===== src/rtl/uart_tx.sv =====
// uart_tx: parameterised UART transmitter.
// Frame = start bit, LSB-first data, optional parity, one or more stop bits.
// Every bit slot lasts exactly 2*p_BITSLOT_HALF_PERIOD clock cycles.
// o_ready is registered and rises in the last cycle of the final stop bit,
// so a word offered then starts the next frame with no idle gap.
module uart_tx #(
    parameter int p_BITSLOT_HALF_PERIOD = 1,
    parameter int p_DATA_BITS           = 8,
    parameter int p_STOP_BITS           = 1,
    parameter int p_PARITY              = 0   // 0 = none, 1 = odd, 2 = even
) (
    input  logic                   i_clk,
    input  logic                   i_rst_n,
    input  logic [p_DATA_BITS-1:0] i_data,
    input  logic                   i_valid,
    output logic                   o_ready,
    output logic                   o_tx,
    output logic                   o_busy
);

    localparam int BIT_CYC = 2 * p_BITSLOT_HALF_PERIOD;
    localparam int CNT_W   = $clog2(BIT_CYC);
    localparam int IDX_W   = 4;

    localparam logic [CNT_W-1:0] CNT_LAST     = CNT_W'(BIT_CYC - 1);
    localparam logic [CNT_W-1:0] CNT_PRE_LAST = CNT_W'(BIT_CYC - 2);
    localparam logic [IDX_W-1:0] DATA_LAST    = IDX_W'(p_DATA_BITS - 1);
    localparam logic [IDX_W-1:0] STOP_LAST    = IDX_W'(p_STOP_BITS - 1);
    localparam logic             PAR_ODD      = (p_PARITY == 1);

    typedef enum logic [2:0] {
        S_IDLE,
        S_START,
        S_DATA,
        S_PARITY,
        S_STOP
    } state_t;

    state_t                 state;
    logic [CNT_W-1:0]       cnt;      // cycle within the current bit slot
    logic [IDX_W-1:0]       bit_idx;  // data bit or stop bit index
    logic [p_DATA_BITS-1:0] shreg;
    logic                   par_bit;

    logic take;
    logic bit_end;

    assign take    = i_valid && o_ready;
    assign bit_end = (cnt == CNT_LAST);

    // Frame sequencer: state, bit timing, shift register and all registered outputs.
    always_ff @(posedge i_clk or negedge i_rst_n) begin
        if (!i_rst_n) begin
            state   <= S_IDLE;
            cnt     <= '0;
            bit_idx <= '0;
            // NOTE: the datapath is reset as well, so an aborted frame leaves no stale word behind.
            shreg   <= '0;
            par_bit <= 1'b0;
            o_tx    <= 1'b1;
            o_ready <= 1'b0;
            o_busy  <= 1'b0;
        end else begin
            // NOTE: non-blocking assignments keep every register reading pre-edge values.
            case (state)
                S_IDLE: begin
                    o_tx    <= 1'b1;
                    o_busy  <= 1'b0;
                    o_ready <= 1'b1;
                    cnt     <= '0;
                    bit_idx <= '0;
                    if (take) begin
                        state   <= S_START;
                        shreg   <= i_data;
                        par_bit <= (^i_data) ^ PAR_ODD;
                        o_tx    <= 1'b0;
                        o_busy  <= 1'b1;
                        o_ready <= 1'b0;
                    end
                end

                S_START: begin
                    if (bit_end) begin
                        state   <= S_DATA;
                        cnt     <= '0;
                        bit_idx <= '0;
                        o_tx    <= shreg[0];
                        shreg   <= shreg >> 1;
                    end else begin
                        cnt <= cnt + 1'b1;
                    end
                end

                S_DATA: begin
                    if (bit_end) begin
                        cnt <= '0;
                        if (bit_idx == DATA_LAST) begin
                            bit_idx <= '0;
                            if (p_PARITY != 0) begin
                                state <= S_PARITY;
                                o_tx  <= par_bit;
                            end else begin
                                state <= S_STOP;
                                o_tx  <= 1'b1;
                            end
                        end else begin
                            bit_idx <= bit_idx + 1'b1;
                            o_tx    <= shreg[0];
                            shreg   <= shreg >> 1;
                        end
                    end else begin
                        cnt <= cnt + 1'b1;
                    end
                end

                S_PARITY: begin
                    if (bit_end) begin
                        state   <= S_STOP;
                        cnt     <= '0;
                        bit_idx <= '0;
                        o_tx    <= 1'b1;
                    end else begin
                        cnt <= cnt + 1'b1;
                    end
                end

                S_STOP: begin
                    if (bit_end) begin
                        cnt <= '0;
                        if (bit_idx == STOP_LAST) begin
                            bit_idx <= '0;
                            if (take) begin
                                // Back-to-back: next start bit follows immediately.
                                state   <= S_START;
                                shreg   <= i_data;
                                par_bit <= (^i_data) ^ PAR_ODD;
                                o_tx    <= 1'b0;
                                o_ready <= 1'b0;
                            end else begin
                                state   <= S_IDLE;
                                o_tx    <= 1'b1;
                                o_busy  <= 1'b0;
                                o_ready <= 1'b1;
                            end
                        end else begin
                            bit_idx <= bit_idx + 1'b1;
                        end
                    end else begin
                        cnt     <= cnt + 1'b1;
                        // Raise ready so it is high exactly in the last cycle of the final stop bit.
                        o_ready <= (bit_idx == STOP_LAST) && (cnt == CNT_PRE_LAST);
                    end
                end

                default: begin
                    state <= S_IDLE;
                end
            endcase
        end
    end

endmodule


===== config.mk =====
export PLATFORM = ihp-sg13g2
export DESIGN_NAME = uart_tx
export DESIGN_NICKNAME = d
export VERILOG_FILES = /design/src/rtl/uart_tx.sv
export SDC_FILE = /design/constraint.sdc
export NUM_CORES = 1
export LEC_CHECK = 0
export ABC_AREA = 0
export BUFFER_PORTS_ARGS = -buffer_cell sg13g2_buf_4
export CAP_MARGIN = 20
export CORE_MARGIN = 22
export CORE_UTILIZATION = 38
export DETAILED_ROUTE_END_ITERATION = 8
export PLACE_DENSITY_LB_ADDON = 0.3
export SYNTH_ARGS = -nofsm -noshare
export SYNTH_HDL_FRONTEND = slang
export SYNTH_SLANG_ARGS = --single-unit
export TNS_END_PERCENT = 30

===== constraint.sdc =====
create_clock -name i_clk -period 1.04 [get_ports i_clk]
set_input_delay 0.104 -clock i_clk [delete_from_list [all_inputs] [get_ports i_clk]]
set_output_delay 0.104 -clock i_clk [all_outputs]
set_load 0.02 [all_outputs]

Yosys cells after proc, flatten, opt, wreduce, memory -nomap -nowiden
Index checks and enable logic that the tools add are counted.
W data, S select, Z words.
Word-level totals
  output and inout bits: 3
  flip-flop bits (word level): 19
  word-level logic and storage cells: 82
Cells by class
  mux-type cells: 39
  bitwise gates (word level): 1
  equality and inequality tests: 16
  reduce and logical (&&, ||, !) cells: 17
  $add $sub $neg: 2
Operators with widths (count)
  $mux W8: 6
  $pmux W8 S4: 1
  $mux W3: 7
  $mux W4: 5
  $ne A2 B2 Y1 const B: 9
  $pmux W4 S4: 1
  $pmux W3 S5: 1
  $mux W1: 14
  $reduce_and A6 Y1: 2
  $reduce_and A4 Y1: 2
  $reduce_bool A4 Y1: 2
  $reduce_and A7 Y1: 1
  $eq A3 B2 Y1 const B: 2
  $pmux W1 S2: 3
  $pmux W1 S5: 1
  $reduce_bool A5 Y1: 1
  $add A4 B1 Y4 const B: 1
  $eq A4 B3 Y1 const B: 1
  $logic_not A4 Y1: 1
  $reduce_bool A2 Y1: 2
  $reduce_or A4 Y1: 1
  $eq A3 B1 Y1 const B: 1
  $eq A3 B3 Y1 const B: 1
  $logic_not A3 Y1: 1
  other kinds (7): 8

Logic depth before layout (Yosys ltp)
Gate-level depths: netlist (run 1).
  word-level depth: 5
  gate-level depth with buffers: 6

Least setup slack after synthesis (run 1)
Ideal clock, no wire load.
  path type: flip-flop to flip-flop
  from: reg bit_idx[0]
  to: reg shreg[7]
  data arrival time: 912 ps
  slack: 7 ps
  stages on the path, launching flop included: 6
  cell sequence: dfrbpq_1 and2_1 a21oi_2 a221oi_1 buf_4 mux2_1
Between the ends
  word-level cells in the longest chain between the ends: 3
Ends and longest elaborated chain
  start: declaration: line 41  | logic [IDX_W-1:0] bit_idx;
  start signal: assignment: line 107  | bit_idx <= bit_idx + 1'b1;
  start signal: assignment: line 146  | bit_idx <= bit_idx + 1'b1;
  $eq A4 B3 Y1 / $logic_not A4 Y1 (equally long branches): line 97, 130
  $ne A2 B2 Y1 (no line)
  $reduce_and A6 Y1 (no line) (*)
  end signal: assignment: line 88  | shreg <= shreg >> 1;
  end signal: assignment: line 109  | shreg <= shreg >> 1;
  end signal: assignment: line 135  | shreg <= i_data;
  end: declaration: line 42  | logic [p_DATA_BITS-1:0] shreg;
Mark *: on every way between the ends. The rest lies on a longest branch, timed or not.
A chain may end at the register's enable or synchronous reset.

Worst setup path after layout (run 1)
  from: reg bit_idx[1]
  to: reg shreg[3]
The elaborated chain is that of the path after synthesis.

==> impl_metrics.prom, run 1 <==
# TYPE chip_impl_metric gauge
chip_impl_info{name="critical_path.slowest_cell",value="sg13g2_dfrbpq_1"} 1
chip_impl_metric{name="filler_cell_count",unit=""} 308
chip_impl_metric{name="multiInputGateArea",unit="um2"} 967
chip_impl_metric{name="synth.mux.area_fraction",unit="%"} 15.1
chip_impl_metric{name="final_setup_violating_endpoints",unit=""} 8
chip_impl_metric{name="die_w",unit="um"} 117
chip_impl_metric{name="synth_area_per_cell",unit="um2"} 17.7
chip_impl_metric{name="portBuffers",unit=""} 13
chip_impl_metric{name="ys_seq_elements",unit=""} 19
chip_impl_metric{name="syn-cell-area",unit="um2"} 2000
chip_impl_metric{name="diodes",unit=""} 0
chip_impl_info{name="status",value="finished, violations left"} 1
chip_impl_metric{name="maxSlewHeadroom",unit="%"} 91.4
chip_impl_metric{name="post_drt_wl_per_cell",unit="um"} 23.7
chip_impl_metric{name="synthesized_instance_count",unit=""} 113
chip_impl_metric{name="critPathBufInv",unit=""} 2
chip_impl_metric{name="drv_cap",unit=""} 0
chip_impl_metric{name="synth.distinct_cells",unit=""} 25
chip_impl_metric{name="crit_share_post_route",unit="%"} 101
chip_impl_metric{name="nNetsFinal",unit=""} 172
chip_impl_metric{name="avgViaCountPerCell",unit=""} 5.96
chip_impl_metric{name="final_report_max_slew_violation_count",unit=""} 0
chip_impl_metric{name="floorplan.initialDensity",unit="%"} 38.6
chip_impl_metric{name="maxClockFrequency",unit="MHz"} 950
chip_impl_metric{name="path_clk_slew",unit="ns"} 0.05
chip_impl_metric{name="synth_xor_xnor_area_share",unit="%"} 0.727
chip_impl_metric{name="critical_path_peak_fanout",unit=""} 8
chip_impl_metric{name="postRouteAntennaNets",unit=""} 0
chip_impl_metric{name="grt_pass1_vias",unit=""} 1030
chip_impl_info{name="tritoncts",value="built"} 1
chip_impl_metric{name="timing.final.ws_setup",unit="ns"} -0.0131
chip_impl_metric{name="finalSetupTns",unit="ns"} -0.0530
chip_impl_metric{name="grt_start_max_net_pins",unit=""} 9
chip_impl_metric{name="powerDensity",unit="nW/um2"} 1470
chip_impl_info{name="failed_checks",value="negative setup slack"} 1
chip_impl_metric{name="critical_path_arrival",unit="ns"} 1.12
chip_impl_metric{name="critical-path-max-stage-delay",unit="ns"} 0.19
chip_impl_metric{name="worst_ep_required_time",unit="ns"} 1.11
chip_impl_metric{name="complex_gate_fraction_of_the_synthesized_area",unit="%"} 15.2
chip_impl_metric{name="seq_area_frac_synth",unit="%"} 46.6
chip_impl_metric{name="worst-r2r-setup-slack",unit="ns"} -0.01
chip_impl_info{name="holdCritPathClass",value="primary input to async pin"} 1
chip_impl_metric{name="period_needed",unit="ns"} 1.05
chip_impl_metric{name="pre_cts_ws",unit="ns"} -0.349
chip_impl_metric{name="dr.first_iter.drc_count",unit=""} 73
chip_impl_info{name="cts-root-buf",value="sg13g2_buf_4"} 1
chip_impl_metric{name="synth_nets",unit=""} 124
chip_impl_info{name="rsz0062_at_grt",value="yes"} 1
chip_impl_info{name="main_combinational_cell_family_by_area_after_synthesis",value="simple AND/OR/NAND/NOR gates"} 1
chip_impl_metric{name="drt_pass1_iterations",unit=""} 4
chip_impl_metric{name="routed-via-count",unit=""} 954
chip_impl_metric{name="cts_sinks",unit=""} 19
chip_impl_info{name="worstSetupPathType",value="flip-flop to flip-flop"} 1
chip_impl_info{name="setup.worst_path.end_class",value="flip-flop"} 1
chip_impl_metric{name="worstSkewPairLatency",unit="ns"} 0.20
chip_impl_metric{name="rows",unit=""} 19
chip_impl_metric{name="power.leakage",unit="nW"} 182
chip_impl_metric{name="cts_buffers",unit=""} 5
chip_impl_info{name="worst_path_dominant_cell_family",value="simple AND/OR/NAND/NOR gates"} 1
chip_impl_metric{name="fin_skew",unit="ns"} 0.0103
chip_impl_metric{name="vdd_drop_max",unit="mV"} 8.03
chip_impl_metric{name="dp.final_hpwl",unit="mm"} 2.92
chip_impl_metric{name="placed_cell_area",unit="um2"} 2330
chip_impl_metric{name="cts_htree_levels",unit=""} 2
chip_impl_info{name="worst_setup_path_start_kind",value="flip-flop"} 1
chip_impl_metric{name="simple_gate_fraction_of_synth_area",unit="%"} 17.0
chip_impl_metric{name="drv_fanout",unit=""} 0
chip_impl_metric{name="yosysWarnings",unit=""} 1
chip_impl_info{name="critical_path.cell_chain",value="buf_2 > nor4_2 > and4_1 > a221oi_1 > buf_4 > mux2_1"} 1
chip_impl_metric{name="final_cell_area",unit="um2"} 2470
chip_impl_metric{name="area_growth",unit="%"} 23.7
chip_impl_metric{name="drc_errors",unit=""} 0
chip_impl_metric{name="wirelength",unit="mm"} 3.79
chip_impl_metric{name="r2r.worst_path.cells",unit=""} 6
chip_impl_info{name="crit-reg2reg-launch",value="bit_idx[1]"} 1
chip_impl_metric{name="final_layout_size_suffix_gt1_share",unit="%"} 23.1
chip_impl_metric{name="hold_viol_final",unit=""} 0
chip_impl_metric{name="global_route_usage_over_all_layers",unit="%"} 4.17
chip_impl_metric{name="cts-root-to-sink-buffers",unit=""} 2
chip_impl_metric{name="grt_first_pass_wirelength",unit="mm"} 6.18
chip_impl_metric{name="worst-slew-pin-transition",unit="ns"} 0.215
chip_impl_metric{name="tapcell.inserted",unit=""} 0
chip_impl_metric{name="die_height",unit="um"} 117
chip_impl_metric{name="antenna_violations_before_repair",unit=""} 0
chip_impl_info{name="r2r-end",value="shreg[3]"} 1
chip_impl_metric{name="die_area",unit="um2"} 13600
chip_impl_metric{name="num_io_pins",unit=""} 14
chip_impl_metric{name="overflow",unit=""} 0
chip_impl_metric{name="fp.coreArea",unit="um2"} 5170
chip_impl_metric{name="seq_area",unit="um2"} 933
chip_impl_metric{name="place.gp.congestion",unit=""} 0.478
## how the worst max path moves through the flow
stage / start / end / slack [ns] / cells after the start
after CTS: bit_idx[1] / shreg[3] / -0.02 / 6
final: bit_idx[1] / shreg[3] / -0.01 / 6
after detailed placement: state[0] / shreg[3] / -0.35 / 4
after floorplan: bit_idx[0] / shreg[7] / 0.007 / 5
after global routing: bit_idx[1] / shreg[2] / -0.07 / 6
after global placement: state[0] / shreg[5] / -0.30 / 4
## placed cells by master (no fill, tap or decap), drive strengths merged
master | synthesis | final
nand2 | 7 | 7
nor2 | 11 | 11
o21ai | 7 | 7
and4 | 1 | 1
dfrbpq | 19 | 19
nand4 | 1 | 1
mux2 | 16 | 16
nor3 | 4 | 4
a22oi | 2 | 2
nand2b | 2 | 2
nor4 | 1 | 1
a221oi | 4 | 4
a21oi | 10 | 10
and2 | 5 | 5
or2 | 3 | 3
nor2b | 3 | 3
inv | 5 | 6
buf | 6 | 52
xnor2 | 1 | 1
a21o | 5 | 5
## timing repair
item / in CTS / in global routing
resized for setup: 4 / 3
setup buffers: 5 / 0
pin swaps: 3 / 0
hold buffers: 0 / 0
endpoints found under the setup margin: 8 / 11
## synth_stat cells
cell | instances | area (um2)
sg13g2_inv_1 | 5 | 27.2
sg13g2_a21oi_2 | 1 | 14.5
sg13g2_mux2_2 | 6 | 120
sg13g2_or2_1 | 3 | 27.2
sg13g2_o21ai_1 | 7 | 63.5
sg13g2_nor2_2 | 2 | 21.8
sg13g2_nor2_1 | 9 | 65.3
sg13g2_a221oi_1 | 4 | 58.1
sg13g2_buf_4 | 3 | 43.5
sg13g2_nor2b_1 | 3 | 27.2
sg13g2_a22oi_1 | 2 | 21.7
sg13g2_buf_1 | 2 | 14.5
sg13g2_and4_1 | 1 | 14.5
sg13g2_xnor2_1 | 1 | 14.5
sg13g2_a21oi_1 | 9 | 81.6
sg13g2_nand2_1 | 7 | 50.8
sg13g2_and2_1 | 5 | 45.4
sg13g2_mux2_1 | 10 | 181
sg13g2_nand2b_1 | 2 | 18.1
sg13g2_nand4_1 | 1 | 10.9
sg13g2_nor3_1 | 4 | 36.3
sg13g2_buf_8 | 1 | 23.6
sg13g2_nor4_2 | 1 | 21.8
sg13g2_a21o_1 | 5 | 63.5
sg13g2_dfrbpq_1 | 19 | 931
## registers in the layout (all words and copies together) (netlist names)
| name | cells |
|---|---|
| o_tx | 1 |
| o_busy | 1 |
| bit_end | 1 |
| state | 3 |
| shreg | 8 |
| bit_idx | 4 |
| o_ready | 1 |
## final cells by class
class	count	area share [%]
Multi-Input combinational cell	83	39.1
Sequential cell	19	37.7
Timing Repair Buffer	47	18.9
Clock buffer	5	2.94
Inverter	5	1.10
Clock inverter	1	0.220
## per-stage QoR
step / hold WS [ns] / std cells / util (%) / power (mW)
2_1_floorplan: 0.201 / 113 / - / 2.74
3_3_place_gp: 0.281 / 149 / 45.1 / 3.15
3_5_place_dp: 0.284 / 149 / 45.1 / 3.21
4_1_cts: 0.119 / 160 / 47.6 / 3.62
5_1_grt: 0.111 / 160 / 47.8 / 3.83
6_report: 0.119 / 160 / 47.8 / 3.62
## layer usage
metal   global-route usage (%)  vias up  wire length [um]
Metal1                       -      510                 -
Metal2                    11.7      423              2200
Metal3                    5.78       21              1500
Metal4                       0        0                92
Metal5                       0        -                 0
## power breakdown
part	total (mW)	internal, mW	switching [mW]
logic	1.69	0.946	0.748
clock network	0.362	0.180	0.182
registers	1.57	1.44	0.127
## cell families after synthesis
logic type / Yosys count
buf+inv: 11
simple gates: 38
xor+xnor: 1
flops: 19
compound gates: 28
mux: 16
(Power assumes the default switching activity.)
==> run 2, diff against run 1 <==
clock period = 1.1 ns   (was 1.04 ns; I/O delays follow)
==> impl_metrics.prom, run 2 (synthesized netlist as in run 1, its figures left out) <==
# TYPE chip_impl_metric gauge
chip_impl_metric{name="worstSkewPairLatency",unit="ns"} 0.19
chip_impl_metric{name="final_layout_size_suffix_gt1_share",unit="%"} 25.3
chip_impl_metric{name="critical_path_arrival",unit="ns"} 1.14
chip_impl_metric{name="period_needed",unit="ns"} 1.07
chip_impl_metric{name="drc_errors",unit=""} 0
chip_impl_metric{name="diodes",unit=""} 0
chip_impl_metric{name="placed_cell_area",unit="um2"} 2280
chip_impl_metric{name="overflow",unit=""} 0
chip_impl_metric{name="power.leakage",unit="nW"} 183
chip_impl_metric{name="fin_skew",unit="ns"} 0.00845
chip_impl_metric{name="grt_pass1_vias",unit=""} 1000
chip_impl_metric{name="critical_path_peak_fanout",unit=""} 8
chip_impl_metric{name="final_setup_violating_endpoints",unit=""} 0
chip_impl_info{name="worst_setup_path_start_kind",value="flip-flop"} 1
chip_impl_metric{name="timing.final.ws_setup",unit="ns"} 0.0330
chip_impl_metric{name="maxClockFrequency",unit="MHz"} 937
chip_impl_metric{name="pre_cts_ws",unit="ns"} -0.291
chip_impl_metric{name="power.total",unit="mW"} 3.38
chip_impl_metric{name="worst-slew-pin-transition",unit="ns"} 0.221
chip_impl_info{name="layout_common_cells",value="sg13g2_buf_4 (19), sg13g2_buf_1 (19), sg13g2_dfrbpq_1 (18), sg13g2_mux2_1 (10)"} 1
chip_impl_metric{name="powerDensity",unit="nW/um2"} 1380
chip_impl_metric{name="cts_htree_levels",unit=""} 2
chip_impl_metric{name="path_clk_slew",unit="ns"} 0.05
chip_impl_info{name="cp-startpoint",value="state[1]"} 1
chip_impl_metric{name="rows",unit=""} 19
chip_impl_metric{name="final_cell_area",unit="um2"} 2450
chip_impl_metric{name="cts_buffers",unit=""} 5
chip_impl_metric{name="postRouteAntennaNets",unit=""} 0
chip_impl_info{name="regMostFlops",value="shreg"} 1
chip_impl_metric{name="finalSetupTns",unit="ns"} 0
chip_impl_metric{name="drv_cap",unit=""} 0
chip_impl_metric{name="finalNonFillerCells",unit=""} 154
chip_impl_info{name="largest_registers",value="shreg (8), bit_idx (4), state (3)"} 1
chip_impl_metric{name="vdd_drop_max",unit="mV"} 16.6
chip_impl_info{name="cts-root-buf",value="sg13g2_buf_4"} 1
chip_impl_metric{name="place.gp.congestion",unit=""} 0.481
chip_impl_metric{name="placed_cells",unit=""} 144
chip_impl_metric{name="post_route_utilization",unit="%"} 47.3
chip_impl_metric{name="routed-via-count",unit=""} 956
chip_impl_metric{name="largest_register_ffs",unit=""} 8
chip_impl_metric{name="drv_fanout",unit=""} 0
chip_impl_info{name="status",value="finished, final reports clean"} 1
chip_impl_metric{name="tapcell.inserted",unit=""} 0
chip_impl_info{name="worstSetupPathType",value="flip-flop to flip-flop"} 1
chip_impl_metric{name="wirelength",unit="mm"} 3.60
chip_impl_info{name="rsz0062_at_grt",value="yes"} 1
chip_impl_metric{name="die_height",unit="um"} 117
chip_impl_metric{name="die_w",unit="um"} 117
chip_impl_metric{name="dp.final_hpwl",unit="mm"} 2.81
chip_impl_metric{name="antenna_violations_before_repair",unit=""} 0
chip_impl_metric{name="postCtsHoldBufs",unit=""} 0
chip_impl_info{name="crit-reg2reg-launch",value="state[1]"} 1
chip_impl_metric{name="worst_hold_slack",unit="ns"} 0.127
chip_impl_info{name="tritoncts",value="built"} 1
chip_impl_metric{name="grt_start_max_net_pins",unit=""} 9
chip_impl_metric{name="fp.coreArea",unit="um2"} 5170
chip_impl_metric{name="maxSlewHeadroom",unit="%"} 91.2
chip_impl_metric{name="drt_pass1_iterations",unit=""} 4
chip_impl_info{name="holdCritPathClass",value="primary input to async pin"} 1
chip_impl_metric{name="cts-root-to-sink-buffers",unit=""} 2
chip_impl_metric{name="hold_viol_final",unit=""} 0
chip_impl_metric{name="crit_share_post_route",unit="%"} 97.0
chip_impl_metric{name="final_report_max_slew_violation_count",unit=""} 0
chip_impl_metric{name="avgViaCountPerCell",unit=""} 6.21
chip_impl_metric{name="worst_ep_required_time",unit="ns"} 1.17
chip_impl_metric{name="global_route_usage_over_all_layers",unit="%"} 3.98
chip_impl_metric{name="grt_first_pass_wirelength",unit="mm"} 6.06
chip_impl_info{name="setup.worst_path.end_class",value="flip-flop"} 1
chip_impl_metric{name="dr.first_iter.drc_count",unit=""} 56
chip_impl_metric{name="post_drt_wl_per_cell",unit="um"} 23.4
chip_impl_metric{name="area_growth",unit="%"} 22.4
chip_impl_metric{name="nNetsFinal",unit=""} 166
chip_impl_metric{name="filler_cell_count",unit=""} 320
chip_impl_metric{name="portBuffers",unit=""} 13
chip_impl_metric{name="floorplan.initialDensity",unit="%"} 38.6
chip_impl_metric{name="num_io_pins",unit=""} 14
chip_impl_metric{name="cts_sinks",unit=""} 19
chip_impl_metric{name="die_area",unit="um2"} 13600
-- run 2: cell type report --
cell class	count	area, um2	share of cell area (%)
Inverter	5	27.2	1.11
Multi-Input combinational cell	83	965	39.5
Clock inverter	1	5.44	0.223
Clock buffer	5	72.6	2.97
Sequential cell	19	933	38.1
Timing Repair Buffer	41	443	18.1
-- run 2: final timing paths --
kind,to,slack [ns],cells after the start
max,shreg[1],0.03,6
min reg2reg,o_tx,0.30,2
min in group i_clk,shreg[7],0.18,3
max reg2reg,shreg[1],0.03,6
max in group asynchronous,shreg[5],0.68,2
min,bit_idx[0],0.13,1
-- run 2: timing repair --
action                     4_1_cts  5_1_grt
setup endpoints to repair        8       14
setup buffers                    3        1
gates resized for setup          0        9
gates cloned                     0        0
pin swaps                        3        2
-- run 2: routing by layer --
| layer | global-route usage [%] | vias up | wire length (um) |
|---|---|---|---|
| Metal5 | 0 | - | 0 |
| Metal3 | 5.55 | 24 | 1490 |
| Metal4 | 0.105 | 0 | 172 |
| Metal1 | - | 497 | - |
| Metal2 | 11.0 | 435 | 1940 |
-- run 2: critical path, cell delays in order (launching register included) --
cell	delay, ns
sg13g2_dfrbpq_1	0.23
sg13g2_buf_2	0.16
sg13g2_xnor2_1	0.10
sg13g2_nor2_2	0.08
sg13g2_buf_8	0.10
sg13g2_mux2_2	0.17
sg13g2_mux2_1	0.11
-- run 2: report_power, final --
group	total (mW)	switching [mW]	internal [mW]
clock network	0.333	0.163	0.170
logic	1.57	0.693	0.880
registers	1.47	0.115	1.36
total	3.38	0.970	2.41
==> run 3, diff against run 2 <==
CAP_MARGIN = 15   (was 20)
REMOVE_ABC_BUFFERS = 1   (was default)
clock period = 1.3 ns   (was 1.1 ns; I/O delays follow)
==> impl_metrics.prom, run 3 (synthesized netlist as in run 1, its figures left out) <==
# TYPE chip_impl_metric gauge
chip_impl_info{name="status",value="finished, final reports clean"} 1
chip_impl_metric{name="post_drt_wl_per_cell",unit="um"} 24.2
chip_impl_info{name="r2r-end",value="shreg[1]"} 1
chip_impl_metric{name="dp.final_hpwl",unit="mm"} 2.75
chip_impl_metric{name="path_clk_slew",unit="ns"} 0.04
chip_impl_metric{name="fp.coreArea",unit="um2"} 5170
chip_impl_metric{name="period_needed",unit="ns"} 1.16
chip_impl_metric{name="maxSlewHeadroom",unit="%"} 91.2
chip_impl_info{name="worstSetupPathType",value="flip-flop to flip-flop"} 1
chip_impl_metric{name="critical_path_arrival",unit="ns"} 1.23
chip_impl_metric{name="crit_share_post_route",unit="%"} 89.1
chip_impl_metric{name="grt_pass1_vias",unit=""} 953
chip_impl_info{name="crit-reg2reg-launch",value="state[0]"} 1
chip_impl_metric{name="grt_start_max_net_pins",unit=""} 9
chip_impl_metric{name="place.gp.congestion",unit=""} 0.467
chip_impl_metric{name="antenna_violations_before_repair",unit=""} 0
chip_impl_metric{name="dr.first_iter.drc_count",unit=""} 78
chip_impl_metric{name="worst-slew-pin-transition",unit="ns"} 0.221
chip_impl_metric{name="area_growth",unit="%"} 18.4
chip_impl_metric{name="tapcell.inserted",unit=""} 0
chip_impl_metric{name="hold_viol_final",unit=""} 0
chip_impl_metric{name="worst-r2r-setup-slack",unit="ns"} 0.14
chip_impl_info{name="worst_setup_path_start_kind",value="flip-flop"} 1
chip_impl_info{name="uppermost_signal_routing_layer_after_detailed_routing",value="Metal4"} 1
chip_impl_metric{name="cts.repair.resized",unit=""} 0
chip_impl_metric{name="postRouteAntennaNets",unit=""} 0
chip_impl_info{name="cts-root-buf",value="sg13g2_buf_4"} 1
chip_impl_metric{name="diodes",unit=""} 0
chip_impl_info{name="tritoncts",value="built"} 1
chip_impl_metric{name="filler_cell_count",unit=""} 314
chip_impl_metric{name="num_io_pins",unit=""} 14
chip_impl_metric{name="wirelength",unit="mm"} 3.58
chip_impl_metric{name="drv_fanout",unit=""} 0
chip_impl_metric{name="placed_cell_area",unit="um2"} 2240
chip_impl_info{name="mostFrequentLayoutCell",value="sg13g2_buf_1"} 1
chip_impl_metric{name="die_w",unit="um"} 117
chip_impl_metric{name="wl_metal4",unit="um"} 103
chip_impl_metric{name="global_route_usage_over_all_layers",unit="%"} 3.89
chip_impl_metric{name="fin_skew",unit="ns"} 0.00389
chip_impl_info{name="regMostFlops",value="shreg"} 1
chip_impl_metric{name="power.leakage",unit="nW"} 188
chip_impl_metric{name="avgViaCountPerCell",unit=""} 6.23
chip_impl_metric{name="final_layout_size_suffix_gt1_share",unit="%"} 20.3
chip_impl_metric{name="worst_ep_required_time",unit="ns"} 1.37
chip_impl_metric{name="critical_path_peak_fanout",unit=""} 8
chip_impl_metric{name="metal3RoutedLength",unit="mm"} 1.45
chip_impl_metric{name="vdd_drop_max",unit="mV"} 7.90
chip_impl_info{name="rsz0062_at_grt",value="no"} 1
chip_impl_metric{name="rows",unit=""} 19
chip_impl_metric{name="worstSkewPairLatency",unit="ns"} 0.19
chip_impl_metric{name="powerDensity",unit="nW/um2"} 1200
chip_impl_metric{name="floorplan.initialDensity",unit="%"} 38.6
chip_impl_info{name="layout_common_cells",value="sg13g2_buf_1 (20), sg13g2_dfrbpq_1 (19), sg13g2_buf_4 (19), sg13g2_mux2_1 (10)"} 1
chip_impl_metric{name="cts-root-to-sink-buffers",unit=""} 2
chip_impl_metric{name="portBuffers",unit=""} 13
chip_impl_metric{name="cts_sinks",unit=""} 19
chip_impl_metric{name="final_report_max_slew_violation_count",unit=""} 0
chip_impl_metric{name="overflow",unit=""} 0
chip_impl_metric{name="postCtsHoldBufs",unit=""} 0
chip_impl_metric{name="cts_htree_levels",unit=""} 2
chip_impl_metric{name="maxClockFrequency",unit="MHz"} 864
chip_impl_metric{name="metal2Wirelength",unit="mm"} 2.03
chip_impl_metric{name="grt_first_pass_wirelength",unit="mm"} 5.86
chip_impl_info{name="setup.worst_path.end_class",value="flip-flop"} 1
chip_impl_metric{name="drc_errors",unit=""} 0
chip_impl_metric{name="r2r.worst_path.cells",unit=""} 7
chip_impl_metric{name="die_area",unit="um2"} 13600
chip_impl_metric{name="final_setup_violating_endpoints",unit=""} 0
chip_impl_info{name="largest_registers",value="shreg (8), bit_idx (4), state (3)"} 1
chip_impl_metric{name="largest_register_ffs",unit=""} 8
chip_impl_metric{name="cts_buffers",unit=""} 5
chip_impl_info{name="holdCritPathClass",value="primary input to async pin"} 1
chip_impl_metric{name="final_cell_area",unit="um2"} 2370
chip_impl_metric{name="finalSetupTns",unit="ns"} 0
chip_impl_metric{name="drt_pass1_iterations",unit=""} 4
chip_impl_metric{name="die_height",unit="um"} 117
chip_impl_metric{name="routed-via-count",unit=""} 922
chip_impl_metric{name="drv_cap",unit=""} 0
chip_impl_metric{name="nNetsFinal",unit=""} 160
-- run 3: changes by cell type in the layout (fill, tap and decap cells not counted), sizes merged --
cell / before / now
buf: 46 / 40
-- run 3: layout make-up --
type | instances | area (um2) | area share, %
multi-input cells | 83 | 958 | 40.5
flip-flops and latches | 19 | 931 | 39.3
repair buffers | 35 | 372 | 15.7
clock buffers | 5 | 72.6 | 3.07
inverters | 5 | 27.2 | 1.15
clock inverters | 1 | 5.44 | 0.230
-- run 3: routing by layer --
layer   up-vias  GRT usage (%)
Metal1      483              -
Metal2      414           10.6
Metal3       25           5.65
Metal4        0              0
Metal5        -              0
-- run 3: where the power goes --
| part | total [mW] | internal (mW) | switching (mW) |
|---|---|---|---|
| clock network | 0.275 | 0.144 | 0.131 |
| registers | 1.26 | 1.15 | 0.111 |
| logic | 1.29 | 0.723 | 0.572 |
-- run 3: worst max-delay path, stage by stage, from the launching register on --
cell,delay (ns)
sg13g2_dfrbpq_1,0.27
sg13g2_buf_1,0.13
sg13g2_buf_1,0.09
sg13g2_xnor2_1,0.08
sg13g2_nor2_2,0.08
sg13g2_buf_8,0.10
sg13g2_mux2_2,0.18
sg13g2_mux2_1,0.11
-- run 3: per-stage QoR --
step	utilization (%)	cells	power (mW)	setup WS, ns	hold slack (ns)
6_report	45.8	148	2.83	0.142	0.137
4_1_cts	45.3	147	2.77	0.0786	0.135
5_1_grt	45.8	148	3.00	0.0745	0.135
3_3_place_gp	43.4	139	2.43	-0.0600	0.274
3_5_place_dp	43.4	139	2.47	-0.134	0.280
2_1_floorplan	-	107	2.11	-0.0134	0.227
-- run 3: worst max path at each step --
| stage | endpoint | cells after the start | slack, ns | startpoint |
|---|---|---|---|---|
| floorplan | shreg[0] | 4 | -0.01 | bit_idx[0] |
| global placement | shreg[6] | 4 | -0.06 | bit_idx[2] |
| detailed placement | shreg[7] | 4 | -0.13 | bit_idx[2] |
| CTS | shreg[1] | 6 | 0.08 | state[0] |
| global route | shreg[1] | 7 | 0.07 | state[0] |
| finish | shreg[1] | 7 | 0.14 | state[0] |
-- run 3: what timing repair did --
action,4_1_cts,5_1_grt
setup buffers,2,1
pin swaps,1,1
endpoints found under the setup margin,8,1
